===== src/rtl/burst_master_pkg.sv =====
// Shared definitions for the burst master: state encoding, field widths and
// bit positions of the packed slave-side buses.
package burst_master_pkg;

  localparam int ADDR_W = 8;
  localparam int LEN_W  = 4;
  localparam int ID_W   = 4;
  localparam int DATA_W = 8;
  localparam int BEAT_W = LEN_W + 1;

  typedef enum logic [2:0] {
    S_IDLE,
    S_AR,
    S_RD,
    S_AW,
    S_W,
    S_B,
    S_DONE
  } state_t;

  // IN = {addr, len, id}
  localparam int IN_W        = ADDR_W + LEN_W + ID_W;
  localparam int IN_ID_LSB   = 0;
  localparam int IN_LEN_LSB  = ID_W;
  localparam int IN_ADDR_LSB = ID_W + LEN_W;

  // AWIN = {addr, id}
  localparam int AWIN_W        = ADDR_W + ID_W;
  localparam int AWIN_ID_LSB   = 0;
  localparam int AWIN_ADDR_LSB = ID_W;

  // OUT = {data, err}
  localparam int OUT_W        = DATA_W + 1;
  localparam int OUT_ERR_BIT  = 0;
  localparam int OUT_DATA_LSB = 1;

  // BRESP = {err, id}
  localparam int BRESP_W       = ID_W + 1;
  localparam int BRESP_ID_LSB  = 0;
  localparam int BRESP_ERR_BIT = ID_W;

endpackage


===== src/rtl/burst_timer.sv =====
// Idle-cycle watchdog: counts enabled cycles since the last clear and flags
// when the count reaches TIMEOUT.
module burst_timer #(
  parameter int unsigned TIMEOUT = 255
) (
  input  logic clk,
  input  logic rst,
  input  logic enable,
  input  logic clear,
  output logic expired
);

  localparam int unsigned CNT_W = $clog2(TIMEOUT + 1);
  localparam logic [CNT_W-1:0] LIMIT = CNT_W'(TIMEOUT);

  logic [CNT_W-1:0] count;

  // Saturates at LIMIT so a stalled owner never sees the flag wrap away.
  always_ff @(posedge clk or posedge rst) begin
    if (rst) begin
      count <= '0;
    end else if (clear || !enable) begin
      count <= '0;
    end else if (count != LIMIT) begin
      count <= count + 1'b1;
    end
  end

  assign expired = enable && (count == LIMIT);

endmodule


===== src/rtl/burst_master.sv =====
// Single-outstanding burst master: takes one user command, runs the read
// (AR/RD) or write (AW/W/B) handshakes against the slave, then pulses done.
module burst_master
  import burst_master_pkg::*;
#(
  parameter int unsigned TIMEOUT = 255
) (
  input  logic               clk,
  input  logic               rst,
  input  logic               cmd_valid,
  output logic               cmd_ready,
  input  logic               cmd_write,
  input  logic [ADDR_W-1:0]  cmd_addr,
  input  logic [LEN_W-1:0]   cmd_len,
  input  logic [ID_W-1:0]    cmd_id,
  input  logic               wd_valid,
  output logic               wd_ready,
  input  logic [DATA_W-1:0]  wd_data,
  output logic               rd_valid,
  output logic [DATA_W-1:0]  rd_data,
  output logic               rd_err,
  output logic               rd_last,
  output logic               done,
  output logic               done_err,
  output logic [ID_W-1:0]    done_id,
  output logic               done_timeout,
  output logic               ARVALID,
  input  logic               ARREADY,
  output logic [IN_W-1:0]    IN,
  input  logic               RVALID,
  output logic               RREADY,
  input  logic               RLAST,
  input  logic [OUT_W-1:0]   OUT,
  output logic               AWVALID,
  input  logic               AWREADY,
  output logic [AWIN_W-1:0]  AWIN,
  output logic               WVALID,
  input  logic               WREADY,
  output logic               WLAST,
  output logic [DATA_W-1:0]  WDATA,
  input  logic               BVALID,
  output logic               BREADY,
  input  logic [BRESP_W-1:0] BRESP
);

  state_t              state;
  logic [ADDR_W-1:0]   addr;
  logic [LEN_W-1:0]    len;
  logic [ID_W-1:0]     id;
  logic [BEAT_W-1:0]   beat;
  logic                err;
  logic                w_phase;
  logic                hs;
  logic                active;
  logic                expired;
  logic                timed_out;
  logic                last_beat;
  logic                bresp_bad;

  assign IN        = {addr, len, id};
  assign AWIN      = {addr, id};
  assign last_beat = (beat == {1'b0, len});
  assign bresp_bad = BRESP[BRESP_ERR_BIT] || (BRESP[BRESP_ID_LSB +: ID_W] != id);

  // The write channel is a qualified pass-through of the user stream so no
  // data has to be buffered inside the master.
  assign WVALID   = w_phase && wd_valid;
  assign wd_ready = w_phase && WREADY;
  assign WLAST    = WVALID && last_beat;
  assign WDATA    = w_phase ? wd_data : '0;

  assign active = (state == S_AR) || (state == S_RD) || (state == S_AW) ||
                  (state == S_W)  || (state == S_B);

  always_comb begin
    // NOTE: the default assignment keeps this block free of inferred latches.
    hs = 1'b0;
    case (state)
      S_AR:    hs = ARREADY;
      S_RD:    hs = RVALID;
      S_AW:    hs = AWREADY;
      S_W:     hs = WVALID && WREADY;
      S_B:     hs = BVALID;
      default: hs = 1'b0;
    endcase
  end

  // A handshake landing on the expiry cycle still wins over the watchdog.
  assign timed_out = expired && !hs;

  burst_timer #(
    .TIMEOUT (TIMEOUT)
  ) u_timer (
    .clk     (clk),
    .rst     (rst),
    .enable  (active),
    .clear   (hs),
    .expired (expired)
  );

  always_ff @(posedge clk or posedge rst) begin
    if (rst) begin
      state        <= S_IDLE;
      cmd_ready    <= 1'b0;
      addr         <= '0;
      len          <= '0;
      id           <= '0;
      beat         <= '0;
      err          <= 1'b0;
      w_phase      <= 1'b0;
      ARVALID      <= 1'b0;
      RREADY       <= 1'b0;
      AWVALID      <= 1'b0;
      BREADY       <= 1'b0;
      rd_valid     <= 1'b0;
      rd_data      <= '0;
      rd_err       <= 1'b0;
      rd_last      <= 1'b0;
      done         <= 1'b0;
      done_err     <= 1'b0;
      done_id      <= '0;
      done_timeout <= 1'b0;
    end else begin
      // NOTE: state uses non-blocking assignments; later ones override these pulse defaults.
      rd_valid <= 1'b0;
      rd_last  <= 1'b0;
      done     <= 1'b0;
      if (timed_out) begin
        ARVALID      <= 1'b0;
        AWVALID      <= 1'b0;
        RREADY       <= 1'b0;
        BREADY       <= 1'b0;
        w_phase      <= 1'b0;
        state        <= S_DONE;
        done         <= 1'b1;
        done_err     <= 1'b1;
        done_timeout <= 1'b1;
        done_id      <= id;
      end else begin
        case (state)
          S_IDLE: begin
            cmd_ready <= 1'b1;
            if (cmd_valid && cmd_ready) begin
              cmd_ready    <= 1'b0;
              addr         <= cmd_addr;
              len          <= cmd_len;
              id           <= cmd_id;
              beat         <= '0;
              err          <= 1'b0;
              done_err     <= 1'b0;
              done_id      <= '0;
              done_timeout <= 1'b0;
              if (cmd_write) begin
                AWVALID <= 1'b1;
                state   <= S_AW;
              end else begin
                ARVALID <= 1'b1;
                state   <= S_AR;
              end
            end
          end
          S_AR: if (ARREADY) begin
            ARVALID <= 1'b0;
            RREADY  <= 1'b1;
            state   <= S_RD;
          end
          S_RD: if (RVALID) begin
            rd_valid <= 1'b1;
            rd_data  <= OUT[OUT_DATA_LSB +: DATA_W];
            rd_err   <= OUT[OUT_ERR_BIT];
            err      <= err || OUT[OUT_ERR_BIT];
            beat     <= beat + 1'b1;
            if (RLAST || last_beat) begin
              rd_last  <= 1'b1;
              RREADY   <= 1'b0;
              done     <= 1'b1;
              done_id  <= id;
              done_err <= err || OUT[OUT_ERR_BIT];
              state    <= S_DONE;
            end
          end
          S_AW: if (AWREADY) begin
            AWVALID <= 1'b0;
            w_phase <= 1'b1;
            state   <= S_W;
          end
          S_W: if (WVALID && WREADY) begin
            beat <= beat + 1'b1;
            if (last_beat) begin
              w_phase <= 1'b0;
              BREADY  <= 1'b1;
              state   <= S_B;
            end
          end
          S_B: if (BVALID) begin
            BREADY   <= 1'b0;
            err      <= err || bresp_bad;
            done     <= 1'b1;
            done_id  <= id;
            done_err <= err || bresp_bad;
            state    <= S_DONE;
          end
          S_DONE: begin
            cmd_ready <= 1'b1;
            state     <= S_IDLE;
          end
          default: state <= S_IDLE;
        endcase
      end
    end
  end

endmodule


===== config.mk =====
export PLATFORM = ihp-sg13g2
export DESIGN_NAME = burst_master
export DESIGN_NICKNAME = d
export VERILOG_FILES = /design/src/rtl/burst_master_pkg.sv /design/src/rtl/burst_timer.sv /design/src/rtl/burst_master.sv
export SDC_FILE = /design/constraint.sdc
export NUM_CORES = 1
export LEC_CHECK = 0
export CAP_MARGIN = 20
export CORE_MARGIN = 25
export CORE_UTILIZATION = 60
export DETAILED_ROUTE_END_ITERATION = 6
export DONT_BUFFER_PORTS = 1
export PLACE_DENSITY = 0.85
export SETUP_SLACK_MARGIN = 0.2
export SYNTH_ARGS = -nofsm -noshare
export SYNTH_HDL_FRONTEND = slang
export SYNTH_SLANG_ARGS = --single-unit

===== constraint.sdc =====
create_clock -name clk -period 2.1 [get_ports clk]
set_input_delay 0.21 -clock clk [delete_from_list [all_inputs] [get_ports clk]]
set_output_delay 0.21 -clock clk [all_outputs]
set_load 0.005 [all_outputs]

==> results of run 1 <==
## flip-flops by register name, indices dropped and copies added, names as in the netlist, 3 cells and up
name           cells
addr               8
rd_data            8
u_timer.count      8
beat               5
done_id            4
id                 4
len                4
state              3
## cell usage after synthesis
cell type and instances:
nand2b_1 10, and3_1 3, and4_2 1, buf_4 4, nor2b_2 1, nor3_1 10
mux2_1 27, buf_1 13, nand4_1 8, nand2b_2 1, nand2_2 1, nand2_1 15
a21oi_1 16, nor2_1 15, buf_8 2, a21o_1 3, a22oi_1 2, and4_1 2
and2_1 21, a221oi_1 6, or2_1 3, inv_1 10, xnor2_1 5, nand3b_1 6
or2_2 1, xor2_1 5, nand3_1 11, buf_2 5, dfrbpq_1 57, nor2b_1 7
o21ai_1 21
## cells by family after synthesis
logic type | share of synthesized area
AND/OR/NAND/NOR | 0.204
AO/OA/AOI/OAI | 0.0913
flip-flops | 0.528
XOR/XNOR | 0.0275
buffers and inverters | 0.0566
multiplexers | 0.0927
## critical path, delay by kind of cell (launching register included)
| family | cells | cell delay, ns |
|---|---|---|
| flip-flops | 1 | 0.22 |
| buffers and inverters | 2 | 0.32 |
| AO/OA/AOI/OAI | 1 | 0.18 |
| AND/OR/NAND/NOR | 4 | 0.73 |
## metrics by stage
step	utilization	total power [mW]
after floorplan	-	3.19
after global placement	0.616	3.37
after detailed placement	0.616	3.41
after CTS	0.682	4.33
after global routing	0.711	4.58
final	0.711	4.34
## where the power goes
part	switching, mW	internal [mW]
Clock	0.316	0.583
Combinational	0.551	0.517
Sequential	0.314	2.06
Total	1.18	3.16
## final timing paths
kind                                  start          endpoint  slack [ns]  cells after the start
max                                state[2]        done_id[0]        0.55                      7
min in group asynchronous               rst           addr[0]        0.09                      1
min reg2reg                u_timer.count[7]  u_timer.count[7]        0.33                      2
min                                   RLAST           rd_last       0.009                      2
max reg2reg                        state[2]        done_id[0]        0.55                      7
max in group asynchronous               rst        done_id[3]        1.39                      4
## cell type report
cell class | instances | area share
flip-flops and latches | 57 | 0.465
multi-input cells | 201 | 0.365
clock buffers | 17 | 0.0653
repair buffers | 45 | 0.0891
clock inverters | 7 | 0.00634
inverters | 10 | 0.00906
## layer usage
metal	track usage	part of all wire	vias up
Metal1	-	-	1137
Metal4	0.00298	0.055	4
Metal5	0	0.0020	-
Metal3	0.124	0.46	102
Metal2	0.176	0.48	1070
==> flow_metrics.py, run 1 <==
metrics = {
    "floorplan": {
        "rows": 24,
        "die_area_um2": 20700,
        "fp.dieH_um": 144,
        "die_w_um": 144,
        "initial_core_util": 0.626,
        "nWellTaps": 0,
        "coreArea_um2": 8450,
        "pin_count": 111,
    },
    "timing": {
        "rsz0062_at_grt": "false",
        "setup_tns_ns": 0,
        "fmax_mhz": 643,
        "clock_skew_ns": 0.00778,
        "drv_fanout": 1,
        "fin_hold_ws_ns": 0.00930,
        "setup-violations-final": 0,
        "layout_min_cycle_time_ns": 1.55,
        "layout_setup_ws_ns": 0.545,
        "relSlewSlack": 0.836,
        "period_share": 0.740,
        "finalHoldViolations": 0,
        "drv_slew": 0,
        "tightest_slew_ns": 0.411,
    },
    "final_layout": {
        "drive_above_1_share": 0.0653,
        "final_cell_count_no_fill": 337,
        "final_cell_mix": "dfrbpq_1, mux2_1, dlygate4sd3_1",
        "post-route-cell-area_um2": 6010,
        "final_common_cell": "dfrbpq_1",
        "areaGrowthSynthToFinish_pct": 13.6,
        "antenna_cells": 0,
        "multiInputGateArea_um2": 2190,
        "fin_nets": 381,
        "regArea_um2": 2790,
        "fillers": 355,
    },
    "global_routing": {
        "antenna_found_initial": 0,
        "grt_first_pass_wirelength_um": 16000,
        "grt_pass1_vias": 2188,
        "track_usage": 0.0742,
        "grt_overflow": 0,
        "grt_start_max_net_pins": 17,
    },
    "worst_setup_path": {
        "cp-end-kind": "flop",
        "cpMostUsedCell": "buf_1",
        "required_ns": 2.31,
        "crit_slowest_cell": "nand3_1",
        "worst-path-max-fanout": 8,
        "startpoint_type": "flop",
        "cpPeakStageDelay_ns": 0.26,
        "critPathKind": "reg2reg",
        "worstPathCellList": "buf_1 -> nor2_1 -> nand3_1 -> and4_1 -> buf_1 -> a221oi_1 -> nand3b_1",
        "arrival_ns": 1.77,
    },
    "status": {
        "violations": "fanout limit",
        "status": "complete, but fails checks",
    },
    "placed_design": {
        "dpl.hpwl_um": 8530,
        "placedInstanceArea_um2": 5200,
        "placed_cells": 290,
        "place_congestion": 0.606,
        "dp_slack_ns": 0.575,
        "port_buffers": 0,
    },
    "clocking": {
        "cts_setup_buffers": 0,
        "numCtsBuffers": 17,
        "clockBufferDepth": 2,
        "cts_resized": 0,
        "tritoncts": "done",
        "cts_root_buf": "buf_4",
        "cts_sinks": 57,
        "cts_hold_buf": 8,
        "clkTransAtPathRegs_ns": 0.03,
        "h-tree-depth": 4,
        "clk_latency_ns": 0.33,
    },
    "logic_synthesis": {
        "avgSynthCellArea_um2": 18.1,
        "ys_types": 31,
        "ys_ff_latch": 57,
        "synthCells": 292,
        "synth.cell_area_um2": 5290,
        "yosysTopAreaCellShare": 0.528,
        "yosysTopAreaCell": "dfrbpq_1",
        "ys_top_cells_by_area": "dfrbpq_1, mux2_1, and2_1, o21ai_1, a21oi_1",
        "yosys_warnings": 1,
        "synth_nets": 341,
        "yosysSeqAreaShare": 0.528,
    },
    "run": {
        "maxCapViolCount": 0,
    },
    "route": {
        "routed_wl_um": 11600,
        "vias": 2313,
        "wl_metal4_um": 632,
        "drc": 0,
        "drt_iter0_drc": 174,
        "viasPerCell": 6.86,
        "wl_metal2_um": 5580,
        "first_pass_iters": 4,
        "wire_per_inst_um": 34.3,
        "final_antenna_net_count": 0,
        "dr_wl_metal3_um": 5330,
    },
    "power": {
        "p_per_area_nw_per_um2": 723,
        "vdd.ir_drop.worst_v": 0.00644,
        "leakagePower_nw": 198,
    },
    "hold_path": {
        "min_path_type": "in2reg",
    },
}
Power figures use the tool's default switching activity.
==> run 2, diff against run 1 <==
Settings changed: ABC_AREA set to 1.
Clock period 2.1 ns to 1.55 ns, I/O delays scaled along.
==> run 2 against run 1 <==
Compared with the run above:
- the flow still finishes with violations (fanout limit)
- synthesized cell count increased by 18%
- setup slack got worse by 0.46 ns
- combinational power increased by 84%
- via count increased by 26%
- largest cell class unchanged
==> flow_metrics.py, run 2 <==
metrics = {
    "status": {
        "status": "complete, but fails checks",
        "violations": "fanout limit",
    },
    "worst_setup_path": {
        "path_delay_family": "simple AND/OR/NAND/NOR gates",
        "path_buf_inv": 3,
        "crit_slowest_cell": "dfrbpq_2",
        "worstPathCellList": "inv_1 -> nand2_2 -> nor2_2 -> inv_2 -> nand3_1 -> nor2_2 -> nand2_2 -> buf_1 -> o21ai_1 -> nand3_1 -> nand2_1 -> nand2_1",
        "critPathKind": "reg2reg",
        "startpoint_type": "flop",
        "required_ns": 1.76,
        "cpPeakStageDelay_ns": 0.23,
        "cp.depth": 12,
        "cp-end-kind": "flop",
        "arrival_ns": 1.67,
        "reg2regPathDepth": 12,
        "worst-path-max-fanout": 7,
    },
    "final_layout": {
        "antenna_cells": 0,
        "drive_above_1_share": 0.149,
        "final_common_cell": "nand2_1",
        "fin_nets": 486,
        "areaGrowthSynthToFinish_pct": 26.0,
        "reg_top3": "addr (8), rd_data (8), u_timer.count (8)",
        "post-route-util": 0.788,
        "final_cell_mix": "nand2_1, buf_1, dfrbpq_1",
    },
    "floorplan": {
        "coreArea_um2": 8490,
        "initial_core_util": 0.625,
        "pin_count": 111,
        "die_area_um2": 20800,
        "nWellTaps": 0,
        "fp.dieH_um": 144,
        "rows": 24,
        "die_w_um": 144,
    },
    "clocking": {
        "clk_latency_ns": 0.33,
        "tritoncts": "done",
        "cts_root_buf": "buf_4",
        "cts_sinks": 57,
        "clkTransAtPathRegs_ns": 0.03,
        "h-tree-depth": 4,
        "numCtsBuffers": 17,
        "clockBufferDepth": 2,
    },
    "timing": {
        "setup-violations-final": 0,
        "setup_tns_ns": 0,
        "finalHoldViolations": 0,
        "drv_fanout": 1,
        "drv_slew": 0,
        "fmax_mhz": 682,
        "relSlewSlack": 0.886,
        "clock_skew_ns": 0.00500,
        "period_share": 0.946,
        "tightest_slew_ns": 0.285,
        "rsz0062_at_grt": "true",
        "layout_min_cycle_time_ns": 1.47,
        "layout_setup_ws_ns": 0.0835,
    },
    "logic_synthesis": {
        "yosys_warnings": 1,
        "yosysTopAreaCellShare": 0.526,
        "yosysSeqAreaShare": 0.526,
        "synthCells": 346,
        "synth.cell_area_um2": 5310,
        "ys.flop_type": "dfrbpq_1",
        "ys_types": 21,
        "synth_nets": 395,
        "ys_top_cells_by_area": "dfrbpq_1, nand2_1, mux2_1, nor2_1, inv_1",
        "ys_ff_latch": 57,
        "yosysTopAreaCell": "dfrbpq_1",
        "synthTopCellsByCount": "nand2_1, dfrbpq_1, inv_1",
        "synth_most_common_cell": "nand2_1",
        "avgSynthCellArea_um2": 15.3,
    },
    "route": {
        "final_antenna_net_count": 0,
        "drt_iter0_drc": 307,
        "drc": 0,
        "viasPerCell": 6.60,
        "routed_wl_um": 14100,
        "first_pass_iters": 5,
        "wire_per_inst_um": 31.8,
        "vias": 2918,
    },
    "placed_design": {
        "dpl.hpwl_um": 8970,
        "port_buffers": 0,
        "place_congestion": 0.643,
        "dp_slack_ns": -0.0180,
    },
    "global_routing": {
        "grt_overflow": 0,
        "grt_first_pass_wirelength_um": 18900,
        "antenna_found_initial": 0,
        "grt_pass1_vias": 2628,
        "track_usage": 0.0827,
        "grt_start_max_net_pins": 17,
    },
    "power": {
        "vdd.ir_drop.worst_v": 0.0128,
        "leakagePower_nw": 174,
        "p_per_area_nw_per_um2": 965,
    },
    "hold_path": {
        "min_path_cells": 4,
        "min_path_type": "in2reg",
    },
    "run": {
        "maxCapViolCount": 0,
    },
}
-- run 2: changes by cell type after synthesis, sizes merged, moves of 6 or more --
cell	previous run	this run
and2	21	0
buf	24	17
nand2	16	64
inv	10	43
nand3b	6	0
nor2	15	43
a221oi	6	0
nand3	11	20
-- run 2: final cells by class --
type / instances / area [um^2]
sequential: 57 / 2810
clock buffer: 17 / 392
multi-input combinational: 229 / 2240
inverter: 43 / 241
fill: 309 / 1800
timing repair buffer: 89 / 965
clock inverter: 7 / 38.1
-- run 2: what timing repair did --
item,CTS,global route
setup endpoints to repair,33,41
pin swaps,6,17
setup buffers,8,26
hold buffers,28,1
gates resized for setup,9,32
endpoints found under the hold margin,28,4
-- run 2: worst paths after layout --
kind	slack, ns	to	startpoint
worst min-delay path	0.09	AWVALID	cmd_valid
worst max-delay path	0.08	state[2]	state[1]
min in group asynchronous	0.42	addr[4]	rst
worst max register to register	0.08	state[2]	state[1]
max in group asynchronous	0.61	u_timer.count[7]	rst
worst min register to register	0.29	u_timer.count[5]	u_timer.count[5]
-- run 2: where the power goes --
group	internal [mW]	switching, mW	total (mW)
clock	0.789	0.448	1.24
combinational	0.853	1.12	1.97
sequential	2.83	0.410	3.24
-- run 2: kinds of logic (layout without fill, tap and decap cells) --
family | count (synthesis) | count (layout) | synth area share
AND/OR/NAND/NOR | 154 | 154 | 0.232
buffers and inverters | 60 | 156 | 0.0687
flip-flops | 57 | 57 | 0.526
AO/OA/AOI/OAI | 46 | 46 | 0.0793
multiplexers | 22 | 22 | 0.0752
XOR/XNOR | 7 | 7 | 0.0191
-- run 2: layer usage --
layer   GRT usage  part of all wire  wire, um  vias up
Metal4     0.0114              0.10      1460        8
Metal3      0.130              0.42      5930      197
Metal1          -                 -         -     1342
Metal2      0.198              0.47      6650     1371
Metal5          0            0.0017        24        -
-- run 2: through the flow --
step           hold WS, ns  area [um^2]  power, mW  cells
4_1_cts            0.00652         6380       6.07    415
2_1_floorplan        0.254         5310       4.29    346
5_1_grt             0.0814         6690       6.77    442
3_3_place_gp         0.259         5400       4.68    355
6_report            0.0891         6690       6.45    442
3_5_place_dp         0.261         5400       4.75    355
-- run 2: tightest hold or removal path: cells and delay by family --
family	cells	cell delay [ns]
AO/OA/AOI/OAI	1	0.05
AND/OR/NAND/NOR	3	0.17
==> run 3, diff against run 2 <==
--- a/config.mk
+++ b/config.mk
@@ -8,8 +8,8 @@
 export ABC_AREA = 1
+export BUFFER_PORTS_ARGS = -buffer_cell sg13g2_buf_4
 export CAP_MARGIN = 20
 export CORE_MARGIN = 25
-export CORE_UTILIZATION = 60
+export CORE_UTILIZATION = 51
 export DETAILED_ROUTE_END_ITERATION = 6
-export DONT_BUFFER_PORTS = 1
-export PLACE_DENSITY = 0.85
+export PLACE_DENSITY = 0.87
 export SETUP_SLACK_MARGIN = 0.2
==> constraint.sdc (replaced) <==
create_clock -name clk -period 1.55 [get_ports clk]
set_input_delay 0 -clock clk [delete_from_list [all_inputs] [get_ports clk]]
set_output_delay 0 -clock clk [all_outputs]
set_load 0.005 [all_outputs]
==> run 3 against run 2 <==
Compared with the run above:
- fmax down 1.6%
- critical path depth did not move
- sequential share of layout area is 8.2 points lower
- sequential power down 2%
- wire length is 12% higher
- clock power is essentially flat
- critical endpoint is now state[0]
- flip-flop and latch count stayed put
- the run still ends with fanout limit unresolved
==> flow_metrics.py, run 3 (synthesized netlist as in run 2, its figures left out) <==
metrics = {
    "run": {
        "maxCapViolCount": 0,
    },
    "clocking": {
        "h-tree-depth": 4,
        "cts_root_buf": "buf_4",
        "clk_latency_ns": 0.33,
        "numCtsBuffers": 17,
        "tritoncts": "done",
        "cts_sinks": 57,
        "clockBufferDepth": 2,
        "clkTransAtPathRegs_ns": 0.03,
    },
    "timing": {
        "fin_hold_ws_ns": 0.116,
        "finalHoldViolations": 0,
        "setup-violations-final": 0,
        "drv_fanout": 1,
        "layout_setup_ws_ns": 0.0601,
        "rsz0062_at_grt": "true",
        "tightest_slew_ns": 0.295,
        "relSlewSlack": 0.882,
        "layout_min_cycle_time_ns": 1.49,
        "period_share": 0.961,
        "clock_skew_ns": 0.00612,
        "drv_slew": 0,
        "fmax_mhz": 671,
    },
    "final_layout": {
        "multiInputGateArea_um2": 2240,
        "fillers": 327,
        "fin_nets": 596,
        "final_cell_mix": "buf_4, nand2_1, dfrbpq_1",
        "drive_above_1_share": 0.315,
        "antenna_cells": 0,
        "regArea_um2": 2800,
        "post-route-util": 0.833,
        "reg_top3": "addr (8), rd_data (8), u_timer.count (8)",
        "final_common_cell": "buf_4",
        "areaGrowthSynthToFinish_pct": 56.1,
    },
    "worst_setup_path": {
        "crit_slowest_cell": "dfrbpq_2",
        "cp-end-kind": "flop",
        "path_delay_family": "simple AND/OR/NAND/NOR gates",
        "r2r_slack_ns": 0.06,
        "arrival_ns": 1.70,
        "path_buf_inv": 2,
        "reg2reg_to": "state[0]",
        "worst-path-max-fanout": 5,
        "worstPathCellList": "inv_2 -> nor2_2 -> nand3_1 -> nand2_1 -> nor2_1 -> nand2_2 -> nor2_2 -> buf_2 -> a21oi_2 -> nor2_2 -> nand3_1 -> nand2_1",
        "r2r-start": "state[0]",
        "cpPeakStageDelay_ns": 0.21,
        "required_ns": 1.76,
        "critPathKind": "reg2reg",
        "reg2regPathDepth": 12,
        "cpMostUsedCell": "nor2_2",
        "startpoint_type": "flop",
    },
    "route": {
        "drc": 0,
        "wire_per_inst_um": 28.5,
        "first_pass_iters": 5,
        "routed_wl_um": 15700,
        "viasPerCell": 5.88,
        "drt_iter0_drc": 336,
        "final_antenna_net_count": 0,
        "vias": 3247,
    },
    "power": {
        "p_per_area_nw_per_um2": 870,
        "vdd.ir_drop.worst_v": 0.0145,
        "leakagePower_nw": 196,
        "finalPower_mw": 7.21,
    },
    "hold_path": {
        "hold_start": "ARREADY",
        "hold_end": "ARVALID",
        "min_path_cells": 5,
        "min_path_type": "in2reg",
    },
    "status": {
        "status": "complete, but fails checks",
        "violations": "fanout limit",
    },
    "placed_design": {
        "dp_slack_ns": 0.0513,
        "place_congestion": 0.586,
        "dpl.hpwl_um": 10700,
        "port_buffers": 110,
    },
    "global_routing": {
        "grt_pass1_vias": 3066,
        "track_usage": 0.0857,
        "grt_overflow": 0,
        "antenna_found_initial": 0,
        "grt_first_pass_wirelength_um": 21900,
        "grt_start_max_net_pins": 17,
    },
    "floorplan": {
        "die_area_um2": 23100,
        "rows": 26,
        "pin_count": 111,
        "fp.dieH_um": 152,
        "coreArea_um2": 9950,
        "nWellTaps": 0,
        "die_w_um": 152,
        "initial_core_util": 0.534,
    },
}
[run 3: cell count changes in the layout (fill, tap and decap cells not counted), moves of 2 or more]
cell	delta
dlygate4sd3_1	+3
nor2_1	+2
buf_4	+112
buf_2	+3
nor2_2	-2
buf_1	-6
dfrbpq_2	-4
buf_8	-2
dfrbpq_1	+4
[run 3: final cells by class]
class / count / share of cell area
Multi-Input combinational cell: 229 / 0.270
Inverter: 43 / 0.0291
Sequential cell: 57 / 0.338
Timing Repair Buffer: 199 / 0.311
Clock buffer: 17 / 0.0473
Clock inverter: 7 / 0.00460
[run 3: stage by stage]
stage          area [um^2]  setup TNS, ns  instances
4_1_cts               8040              0        532
3_5_place_dp          6960              0        464
2_1_floorplan         5310              0        346
3_3_place_gp          6960              0        464
6_report              8290              0        552
5_1_grt               8290        -0.0303        552
[run 3: worst max-delay path by stage]
| stage | from | end | cells past startpoint |
|---|---|---|---|
| after floorplan | u_timer.count[0] | state[0] | 9 |
| after global placement | u_timer.count[0] | done_id[0] | 9 |
| after detailed placement | u_timer.count[0] | done_id[0] | 9 |
| after CTS | state[2] | w_phase | 12 |
| after global routing | u_timer.count[0] | state[0] | 10 |
| final | state[0] | state[0] | 12 |
[run 3: layer usage]
layer   GRT usage  wire [um]  vias to the layer above  part of all wire
Metal4    0.00579       1340                        5             0.085
Metal1          -          -                     1557                 -
Metal3      0.126       6400                      203              0.41
Metal5          0         31                        -            0.0020
Metal2      0.223       7940                     1482              0.51
[run 3: tightest hold or removal path: stages]
cell	delay, ns
buf_4	0.06
nor2_1	0.10
o21ai_1	0.13
nand3_1	0.06
a21oi_1	0.06
[run 3: where the power goes]
part | internal [mW] | switching, mW | total (mW)
clock | 0.789 | 0.432 | 1.22
combinational | 1.48 | 1.35 | 2.83
sequential | 2.82 | 0.335 | 3.16
[run 3: repair_timing]
item                                    CTS  global route
hold buffers                             32             0
endpoints found under the setup margin   32            22
setup buffers                            12            20
resized for setup                        10            30
hold endpoints to repair                 32             0
pin swaps                                 6            20
